--- config.mk ---
export PLATFORM = ihp-sg13g2
export DESIGN_NAME = mult_share_arbiter
export DESIGN_NICKNAME = d
export VERILOG_FILES = /design/src/rtl/mult_share_arbiter.sv
export SDC_FILE = /design/constraint.sdc
export NUM_CORES = 1
export LEC_CHECK = 0
export BUFFER_PORTS_ARGS = -buffer_cell sg13g2_buf_2
export CAP_MARGIN = 15
export CORE_ASPECT_RATIO = 0.5
export CORE_MARGIN = 18
export CORE_UTILIZATION = 57
export DETAILED_ROUTE_END_ITERATION = 8
export PLACE_DENSITY_LB_ADDON = 0.3
export SLEW_MARGIN = 20
export SYNTH_ARGS = -nofsm -noshare
export SYNTH_HDL_FRONTEND = slang
export SYNTH_SLANG_ARGS = --single-unit
--- constraint.sdc ---
create_clock -name clk -period 5.25 [get_ports clk]
set_input_delay 0.2625 -clock clk [delete_from_list [all_inputs] [get_ports clk]]
set_output_delay 0.2625 -clock clk [all_outputs]
set_load 0.1 [all_outputs]
--- src/rtl/mult_share_arbiter.sv ---
// Round-robin arbiter sharing one 8x8 shift-add multiplier among NREQ requesters.
// Define MULT_SHARE_ARB_FAST_EN to re-arbitrate on the response handshake (one op per 2 cycles).
module mult_share_arbiter #(
  parameter int NREQ   = 4,
  parameter int ID_W   = 2,
  parameter int DATA_W = 8
) (
  input  logic                   clk,
  input  logic                   rst,
  input  logic [NREQ-1:0]        req_valid,
  output logic [NREQ-1:0]        req_ready,
  input  logic [NREQ*DATA_W-1:0] req_a,
  input  logic [NREQ*DATA_W-1:0] req_b,
  output logic                   resp_valid,
  input  logic                   resp_ready,
  output logic [ID_W-1:0]        resp_id,
  output logic [2*DATA_W-1:0]    resp_product,
  output logic                   busy
);

  localparam logic [1:0] S_IDLE = 2'd0;
  localparam logic [1:0] S_CALC = 2'd1;
  localparam logic [1:0] S_RESP = 2'd2;

  logic [1:0]                    state_q, state_d;
  logic [ID_W-1:0]               rr_ptr_q, id_q, resp_id_q, gnt_idx;
  logic [DATA_W-1:0]             a_q, b_q;
  logic [2*DATA_W-1:0]           prod_q;
  logic                          resp_valid_q, gnt_found, arb_en, gnt;
  logic [NREQ-1:0][DATA_W-1:0]   a_arr, b_arr;

  assign a_arr = req_a;
  assign b_arr = req_b;

  function automatic logic [2*DATA_W-1:0] mul(input logic [DATA_W-1:0] x,
                                              input logic [DATA_W-1:0] y);
    logic [2*DATA_W-1:0] acc;
    acc = '0;
    for (int i = 0; i < DATA_W; i++)
      if (y[i]) acc = acc + ({{DATA_W{1'b0}}, x} << i);
    return acc;
  endfunction

  // First valid requester after the last winner, wrapping modulo NREQ.
  always_comb begin
    gnt_found = 1'b0;
    gnt_idx   = '0;
    for (int k = 1; k <= NREQ; k++) begin
      if (!gnt_found && req_valid[(int'(rr_ptr_q) + k) % NREQ]) begin
        gnt_found = 1'b1;
        gnt_idx   = ID_W'((int'(rr_ptr_q) + k) % NREQ);
      end
    end
  end

`ifdef MULT_SHARE_ARB_FAST_EN
  assign arb_en = (state_q == S_IDLE) || (state_q == S_RESP && resp_ready);
`else
  assign arb_en = (state_q == S_IDLE);
`endif
  assign gnt = arb_en && gnt_found;

  for (genvar i = 0; i < NREQ; i++) begin : g_rdy
    assign req_ready[i] = gnt && (gnt_idx == ID_W'(i));
  end

  always_comb begin
    state_d = state_q;
    case (state_q)
      S_IDLE:  if (gnt) state_d = S_CALC;
      S_CALC:  state_d = S_RESP;
      S_RESP:  if (resp_ready) state_d = gnt ? S_CALC : S_IDLE;
      default: state_d = S_IDLE;
    endcase
  end

  always_ff @(posedge clk or negedge rst) begin
    if (!rst) begin
      state_q      <= S_IDLE;
      rr_ptr_q     <= ID_W'(NREQ - 1);
      a_q          <= '0;
      b_q          <= '0;
      id_q         <= '0;
      resp_valid_q <= 1'b0;
      resp_id_q    <= '0;
      prod_q       <= '0;
    end else begin
      state_q <= state_d;
      if (gnt) begin
        a_q      <= a_arr[gnt_idx];
        b_q      <= b_arr[gnt_idx];
        id_q     <= gnt_idx;
        rr_ptr_q <= gnt_idx;
      end
      if (state_q == S_CALC) begin
        prod_q       <= mul(a_q, b_q);
        resp_id_q    <= id_q;
        resp_valid_q <= 1'b1;
      end else if (state_q == S_RESP && resp_ready) begin
        resp_valid_q <= 1'b0;
      end
    end
  end

  assign resp_valid   = resp_valid_q;
  assign resp_id      = resp_id_q;
  assign resp_product = prod_q;
  assign busy         = (state_q != S_IDLE);

endmodule

Word level (Yosys, flattened, before mapping)
Index checks and enable logic that the tools add are counted.
{ "word_totals": {"out_inout_bits": 24, "regBits": 41, "inputBits": 71} }
{ "op_classes": {"n_lt_le_gt_ge": 5, "bitwise": 4, "reduce_logical": 21, "muxes": 45, "eq_ne": 7, "addsub": 11} }
{ "ops": {"columns": ["cell", "count"], "rows": [
  ["$mux 16", 14],
  ["$bmux 8 s2", 2],
  ["$mux 8", 3],
  ["$add 16x10->16", 1],
  ["$add 16x11->16", 1],
  ["$add 16x12->16", 1],
  ["$add 16x13->16", 1],
  ["$add 16x14->16", 1],
  ["$add 16x15->16", 1],
  ["$add 16x9->16", 1],
  ["$lt 3x4->1 const B", 4],
  ["$mux 1", 15],
  ["$mux 2", 6],
  ["$logic_and 1x1->1", 9],
  ["$bmux 1 s2", 4],
  ["$reduce_or 2->1", 4],
  ["$eq 2x2->1 const B", 3],
  ["$pmux 2 s3", 1],
  ["$add 2x1->2 const B", 2],
  ["$add 2x2->2 const B", 2],
  ["$and 1x1->1 const A", 4],
  ["$eq 2x1->1 const B", 2],
  ["$logic_not 2->1", 2],
  ["$reduce_bool 2->1", 2],
  ["other kinds (5)", 7]
]} }

Depth between registers and ports, before layout
Gate-level depths: netlist (run 1).
{ "depth": {"word_depth": 22, "ltp_mapped": 39} }

Worst setup path after synthesis (run 1)
No wires, ideal clock.
{ "synth_path": {"path_kind": "register to register", "start": "reg a_q[2]", "end": "reg prod_q[14], in the netlist resp_product[14]", "slack_ns": 0.382, "path_stages_with_launch": 34, "path_buffers": 7, "arrival_ns": 4.730, "synth_period_minus_slack_ns": 4.868, "path_cell_list": "dfrbpq_1 buf_16 nor2b_2 a221oi_1 nor4_2 xor2_1 mux2_1 or4_1 buf_2 xnor2_1 xnor2_1 buf_2 and2_1 buf_1 a21o_1 a21oi_2 mux2_1 or4_1 buf_1 mux2_1 nor4_2 or2_1 buf_2 and3_1 a221oi_1 or3_1 buf_2 a221oi_1 or2_1 a221oi_1 and2_1 a221oi_1 mux2_1 a221oi_1"} }
{ "synth_between": {"elab_chain_cells": 22} }
{ "synth_lines": {"columns": ["element", "line_no", "rtl"], "rows": [
  ["from (decl)", "27", "logic [DATA_W-1:0] a_q, b_q;"],
  ["from (signal assigned)", "90", "a_q <= a_arr[gnt_idx];"],
  ["$mux 8", "40", "if (y[i]) acc = acc + ({{DATA_W{1'b0}}, x} << i);"],
  ["$mux 16", "95", "if (state_q == S_CALC) begin"],
  ["$add 16x9->16", "40", null],
  ["$mux 16", "40", null],
  ["$mux 16", "95", null],
  ["$add 16x10->16", "40", null],
  ["$mux 16", "40", null],
  ["$mux 16", "95", null],
  ["[6 not listed]", null, null],
  ["$add 16x13->16", "40", null],
  ["$mux 16", "40", null],
  ["$mux 16", "95", null],
  ["$add 16x14->16", "40", null],
  ["$mux 16", "40", null],
  ["$mux 16", "95", null],
  ["$add 16x15->16", "40", null],
  ["$mux 16 *", "40", null],
  ["to (signal assigned)", "96", "prod_q <= mul(a_q, b_q);"],
  ["to (decl)", "28", "logic [2*DATA_W-1:0] prod_q;"]
]} }
Mark *: on every way between the ends. The rest lies on a longest branch, timed or not. The select of a mux whose other input is x is not followed.
A chain may end at the register's enable or synchronous reset.

Final worst setup path (run 1)
{ "layout_path": {"start": "reg a_q[3]", "end": "reg prod_q[14], in the netlist resp_product[14]"} }
The elaborated chain is that of the path after synthesis.

==> impl_metrics.py, run 1 <==
metrics = {
    "timing": {
        "drv_fanout": 0,
        "hold_viol": 0,
        "rsz0062_at_grt": "yes",
        "finalCritPeriodShare": 0.997,
        "tightest_slew_ns": 0.452,
        "fmax_ghz": 0.191,
        "min_period_ns": 5.24,
        "max-slew-margin-rel": 0.820,
        "report.final.slew_viol_count": 0,
        "setup_violations": 0,
        "fin_skew_ns": 0.00293,
    },
    "floorplanning": {
        "dieWidth_um": 252,
        "coreArea_um2": 22800,
        "dieHeight_um": 144,
        "initial_core_util": 0.582,
        "num_io_pins": 95,
        "taps": 0,
        "die_area_um2": 36200,
        "rows": 28,
    },
    "finish": {
        "nets": 1405,
        "multi_input_area_um2": 10100,
        "layout-drive-gt1-share": 0.158,
        "ff_latch_area_um2": 2020,
        "nFillCells": 1164,
        "final_cells": 1339,
        "post-route-util": 0.676,
        "final_cell_area_um2": 15400,
        "synthToLayoutAreaGrowth_pct": 16.1,
        "diodes": 0,
    },
    "detailed_routing": {
        "first_iter_violations": 818,
        "drc": 0,
        "dr.pass1.iters": 5,
        "viasPerCell": 7.00,
        "wl_metal3_um": 15900,
        "vias": 9370,
        "wirelength_um": 34800,
        "wl_metal2_um": 16000,
        "wl_metal4_um": 2810,
        "wl_per_cell_um": 26.0,
        "ant_nets": 0,
    },
    "place": {
        "io_buffers": 94,
        "dpl.cell_count": 1219,
        "dpl_cell_area_um2": 14000,
        "gp_congestion": 0.604,
        "dp_hpwl_um": 27100,
    },
    "synthesis": {
        "avgSynthCellArea_um2": 11.8,
        "synth_flop_cell": "dfrbpq_1",
        "syn_nets": 1192,
        "ys_types": 40,
        "ys_seq_area_frac": 0.151,
        "synth-seq-cells": 41,
        "synthesis.area_um2": 13300,
        "yosys_warnings": 1,
        "syn_inst": 1121,
    },
    "setup_path": {
        "path_delay_family": "simple AND/OR/NAND/NOR gates",
        "arrival_ns": 5.26,
        "required_ns": 5.27,
        "slowest_delay_ns": 0.27,
        "rr_worst_depth": 30,
        "endpoint_kind": "register",
        "critical_path.max_fanout": 6,
        "reg2reg_slack_ns": 0.01,
        "worst_r2r_startpoint": "a_q[3]$_DFFE_PN0P_",
        "regToRegEndpoint": "resp_product[14]$_DFFE_PN0P_",
        "critPathBufInv": 5,
        "crit_top_cell": "a221oi_1",
        "crit_type": "reg2reg",
        "cp-start-kind": "register",
        "slowest_stage": "nor4_2",
    },
    "hold_path": {
        "min_path_type": "in2reg",
        "whs_path_depth": 2,
        "min_from": "resp_ready",
        "whs_endpoint": "state_q[1]$_DFFE_PN0P_",
    },
    "clock_tree": {
        "ctsRootBufferMaster": "buf_8",
        "hold_buffers": 0,
        "clock_sinks": 41,
        "path_clk_slew_ns": 0.03,
        "cts_buffers": 9,
        "clk_latency_ns": 0.17,
        "cts_tree": "done",
        "clockBufferDepth": 2,
        "htree_num_levels": 3,
    },
    "global_routing": {
        "grt_pass1_wl_um": 51100,
        "antenna_found_initial": 0,
        "first_global_vias": 8227,
        "overflow": 0,
        "grt_usage": 0.116,
        "grt_max_degree": 9,
    },
    "outcome": {
        "status": "finished, final reports clean",
    },
    "run": {
        "drv_cap": 0,
    },
}
==> kinds of logic (layout without fill, tap and decap cells) <==
| group | count (synthesis) | in the layout | synth area share |
|---|---|---|---|
| buf+inv | 163 | 381 | 0.100 |
| compound gates | 266 | 266 | 0.215 |
| xor+xnor | 47 | 47 | 0.0514 |
| simple gates | 560 | 560 | 0.394 |
| flops | 41 | 41 | 0.151 |
| mux | 44 | 44 | 0.0889 |
==> cells in the mapped netlist (all sizes together), types with 15 or more instances <==
cell type	count	area, µm²
o21ai	93	844
mux4	19	724
a22oi	21	228
xnor2	35	508
or3	15	191
and2	37	337
nand4	32	348
buf	134	1170
nand2	142	1050
nor2	93	675
nor4	37	468
or2	21	191
nor3	34	323
dfrbpq	41	2010
nand3	47	426
a221oi	41	595
mux2	25	455
nand2b	25	227
and3	22	279
a21oi	70	662
inv	29	160
and4	17	247
a21o	41	523
==> metal layers <==
layer / share of wire / GRT usage
Metal5: 0.0028 / 0
Metal4: 0.081 / 0
Metal3: 0.46 / 0.198
Metal2: 0.46 / 0.273
==> flip-flops by register name (all words and copies together) (netlist names) <==
signal,count
b_q,8
state_q,2
rr_ptr_q,2
resp_id,2
resp_valid,1
resp_product,16
id_q,2
a_q,8
==> worst register-to-register path, delay by kind of cell (launching register included) <==
family,cells,stage delay (ns)
AND/OR/NAND/NOR,13,2.24
AO/OA/AOI/OAI,9,1.42
buffers and inverters,5,0.61
multiplexers,2,0.43
flip-flops,1,0.22
XOR/XNOR,1,0.16
==> layout make-up <==
| class | count | area share |
|---|---|---|
| sequential | 41 | 0.131 |
| timing repair buffer | 336 | 0.187 |
| multi-input combinational | 917 | 0.655 |
| inverter | 29 | 0.0105 |
| clock inverter | 7 | 0.00247 |
| clock buffer | 9 | 0.0138 |
==> how the worst max path moves through the flow <==
stage	startpoint	cells after the start	slack [ns]	endpoint
finish	a_q[3]$_DFFE_PN0P_	30	0.01	resp_product[14]$_DFFE_PN0P_
global route	a_q[2]$_DFFE_PN0P_	36	-0.27	resp_product[14]$_DFFE_PN0P_
CTS	a_q[2]$_DFFE_PN0P_	30	0.0007	resp_product[14]$_DFFE_PN0P_
detailed placement	b_q[1]$_DFFE_PN0P_	31	-0.18	resp_product[14]$_DFFE_PN0P_
global placement	a_q[2]$_DFFE_PN0P_	29	0.02	resp_product[14]$_DFFE_PN0P_
floorplan	a_q[2]$_DFFE_PN0P_	33	0.38	resp_product[14]$_DFFE_PN0P_
==> placed cells by master, fill, tap and decap left out, types with 13 or more instances in the layout <==
master and instances:
and4_1 15, inv_1 34, mux2_1 24, buf_1 194, a21oi_1 58, dfrbpq_1 33
or3_1 15, o21ai_1 93, nand2b_1 25, mux4_1 19, and2_1 35, a22oi_1 21
buf_8 17, nor2_1 92, nor4_2 13, xnor2_1 35, and3_1 20, nand2_1 135
nand4_1 32, nor4_1 24, nor3_1 30, or4_1 13, nand3b_1 13, nand3_1 47
a21o_1 38, buf_2 122, or2_1 21, a221oi_1 41
==> stage by stage <==
stage	setup TNS [ns]	hold slack (ns)	worst slack, ns
finish	0	0.243	0.0150
global route	-0.659	0.236	-0.270
CTS	0	0.233	0.000744
detailed placement	-0.323	0.278	-0.180
global placement	0	0.272	0.0233
floorplan	0	0.281	0.382
==> repair_timing <==
action,CTS,global route
pin swaps,10,85
setup buffers,13,91
setup endpoints to repair,3,4
gates resized for setup,6,75
Power of run 1 is left out: the tool's default activity adds up to more than one toggle a clock period on the data nets, which glitch-free logic cannot reach.
==> run 2: changes to the inputs <==
--- a/config.mk
+++ b/config.mk
@@ -5,12 +5,13 @@
 export SDC_FILE = /design/constraint.sdc
 export NUM_CORES = 1
 export LEC_CHECK = 0
-export BUFFER_PORTS_ARGS = -buffer_cell sg13g2_buf_2
+export ABC_AREA = 1
 export CAP_MARGIN = 15
 export CORE_ASPECT_RATIO = 0.5
 export CORE_MARGIN = 18
-export CORE_UTILIZATION = 57
+export CORE_UTILIZATION = 60
 export DETAILED_ROUTE_END_ITERATION = 8
+export DONT_BUFFER_PORTS = 1
 export PLACE_DENSITY_LB_ADDON = 0.3
 export SLEW_MARGIN = 20
 export SYNTH_ARGS = -nofsm -noshare
==> impl_metrics.py, run 2 <==
metrics = {
    "detailed_routing": {
        "viasPerCell": 6.35,
        "ant_nets": 0,
        "drc": 0,
        "wirelength_um": 21400,
        "first_iter_violations": 300,
        "dr.pass1.iters": 4,
        "vias": 5735,
        "wl_per_cell_um": 23.7,
    },
    "synthesis": {
        "ys_types": 31,
        "synth_most_common_cell": "nand2_1",
        "yosysTopAreaCell": "dfrbpq_1",
        "synth_flop_cell": "dfrbpq_1",
        "avgSynthCellArea_um2": 10.7,
        "ys_top_cells_by_count": "180 x nand2_1, 137 x nand3_1, 97 x inv_1",
        "syn_inst": 880,
        "yosysTopAreaCellShare": 0.214,
        "synthTopCellsByArea": "dfrbpq_1 21%, nand2_1 14%, nand3_1 13%",
        "syn_nets": 951,
        "synth-seq-cells": 41,
        "yosys_warnings": 1,
        "synthesis.area_um2": 9410,
        "ys_seq_area_frac": 0.214,
    },
    "setup_path": {
        "worst_r2r_startpoint": "b_q[0]$_DFFE_PN0P_",
        "arrival_ns": 4.57,
        "rr_worst_depth": 45,
        "endpoint_kind": "register",
        "critical_path.max_fanout": 8,
        "crit_top_cell": "nand2_2",
        "crit_type": "reg2reg",
        "required_ns": 5.29,
        "slowest_delay_ns": 0.22,
        "reg2reg_slack_ns": 0.72,
        "regToRegEndpoint": "resp_product[13]$_DFFE_PN0P_",
        "slowest_stage": "buf_1",
        "cp-start-kind": "register",
    },
    "clock_tree": {
        "cts_buffers": 9,
        "clk_latency_ns": 0.17,
        "ctsRootBufferMaster": "buf_8",
        "htree_num_levels": 3,
        "hold_buffers": 0,
        "cts_setup_buffers": 0,
        "clock_sinks": 41,
        "path_clk_slew_ns": 0.03,
        "clockBufferDepth": 2,
        "ctsResizeCount": 0,
        "cts_tree": "done",
    },
    "place": {
        "io_buffers": 0,
        "dp_hpwl_um": 18000,
        "gp_congestion": 0.689,
    },
    "floorplanning": {
        "coreArea_um2": 15400,
        "dieWidth_um": 213,
        "rows": 23,
        "initial_core_util": 0.613,
        "taps": 0,
        "die_area_um2": 26500,
        "num_io_pins": 95,
        "dieHeight_um": 125,
    },
    "timing": {
        "rsz0062_at_grt": "no",
        "finalCritPeriodShare": 0.862,
        "setup_violations": 0,
        "finalSetupTns_ns": 0,
        "report.final.slew_viol_count": 0,
        "drv_fanout": 0,
        "hold_viol": 0,
        "min_period_ns": 4.53,
        "fmax_ghz": 0.221,
        "fin_skew_ns": 0.00303,
        "tightest_slew_ns": 1.34,
        "max-slew-margin-rel": 0.465,
    },
    "run": {
        "drv_cap": 0,
    },
    "global_routing": {
        "antenna_found_initial": 0,
        "grt_usage": 0.107,
        "overflow": 0,
        "grt_pass1_wl_um": 33900,
        "grt_max_degree": 42,
        "first_global_vias": 5638,
    },
    "finish": {
        "nets": 969,
        "largest_reg_flops": 16,
        "diodes": 0,
        "nFillCells": 870,
        "synthToLayoutAreaGrowth_pct": 1.54,
        "final_common_cell": "nand2_1",
        "layout-drive-gt1-share": 0.117,
        "final_cell_mix": "180 x nand2_1, 137 x nand3_1, 104 x inv_1",
    },
    "outcome": {
        "status": "finished, final reports clean",
    },
    "hold_path": {
        "min_path_type": "in2async",
    },
}
-- run 2: cell types whose count changed in the layout (fill, tap and decap cells not counted), sizes merged, moves of 22 or more --
cell / delta
and2: -23
nand4: -30
nor3: -27
a21o: -36
a221oi: -28
nand2: +113
inv: +73
nor4: -36
buf: -286
mux2: -25
nand3: +90
and3: -22
o21ai: -49
-- run 2: layout make-up --
class | count | area (µm²) | area share
Clock inverter | 7 | 38.1 | 0.00399
Timing Repair Buffer | 50 | 363 | 0.0380
Multi-Input combinational cell | 694 | 6360 | 0.665
Inverter | 102 | 575 | 0.0602
Clock buffer | 9 | 212 | 0.0222
Sequential cell | 41 | 2010 | 0.210
-- run 2: cells by family (layout without fill, tap and decap cells) --
group / count (synthesis) / count (layout) / synth area share
XOR/XNOR: 30 / 30 / 0.0463
AND/OR/NAND/NOR: 505 / 505 / 0.460
AO/OA/AOI/OAI: 159 / 159 / 0.169
buffers and inverters: 145 / 168 / 0.111
flip-flops: 41 / 41 / 0.214
-- run 2: through the flow --
| stage | utilization | hold WS [ns] | cell area (µm²) | setup slack [ns] | instances |
|---|---|---|---|---|---|
| final | 0.622 | 0.189 | 9550 | 0.724 | 903 |
| after global routing | 0.622 | 0.183 | 9550 | 0.225 | 903 |
| after global placement | 0.606 | 0.289 | 9300 | 1.01 | 887 |
| after detailed placement | 0.606 | 0.302 | 9300 | 0.843 | 887 |
| after CTS | 0.622 | 0.194 | 9550 | 0.829 | 903 |
| after floorplan | - | 0.272 | 9410 | 1.67 | 880 |
-- run 2: how the worst max path moves through the flow --
stage               slack, ns          startpoint                      endpoint  cells past startpoint
global placement         1.01  b_q[0]$_DFFE_PN0P_  resp_product[14]$_DFFE_PN0P_                     43
CTS                      0.83  b_q[0]$_DFFE_PN0P_  resp_product[13]$_DFFE_PN0P_                     45
floorplan                1.67  b_q[0]$_DFFE_PN0P_  resp_product[14]$_DFFE_PN0P_                     48
detailed placement       0.84  b_q[0]$_DFFE_PN0P_  resp_product[14]$_DFFE_PN0P_                     44
global route             0.23  b_q[0]$_DFFE_PN0P_  resp_product[14]$_DFFE_PN0P_                     45
finish                   0.72  b_q[0]$_DFFE_PN0P_  resp_product[13]$_DFFE_PN0P_                     45
-- run 2: critical path: cells and delay by family, from the launching register on --
| kind | cells | cell delay (ns) |
|---|---|---|
| buffers and inverters | 2 | 0.27 |
| AOI/OAI and AO/OA | 8 | 1.16 |
| DFF | 1 | 0.21 |
| xor gates and xnor gates | 5 | 0.59 |
| and+or+nand+nor | 30 | 2.17 |
-- run 2: per-layer routing --
metal   wire length (µm)  GRT usage  vias up
Metal5                 0          0        -
Metal3             11400      0.204      188
Metal2              9160      0.223     2603
Metal4               852          0        0
Metal1                 -          -     2944
Power of run 2 is left out for the same reason.
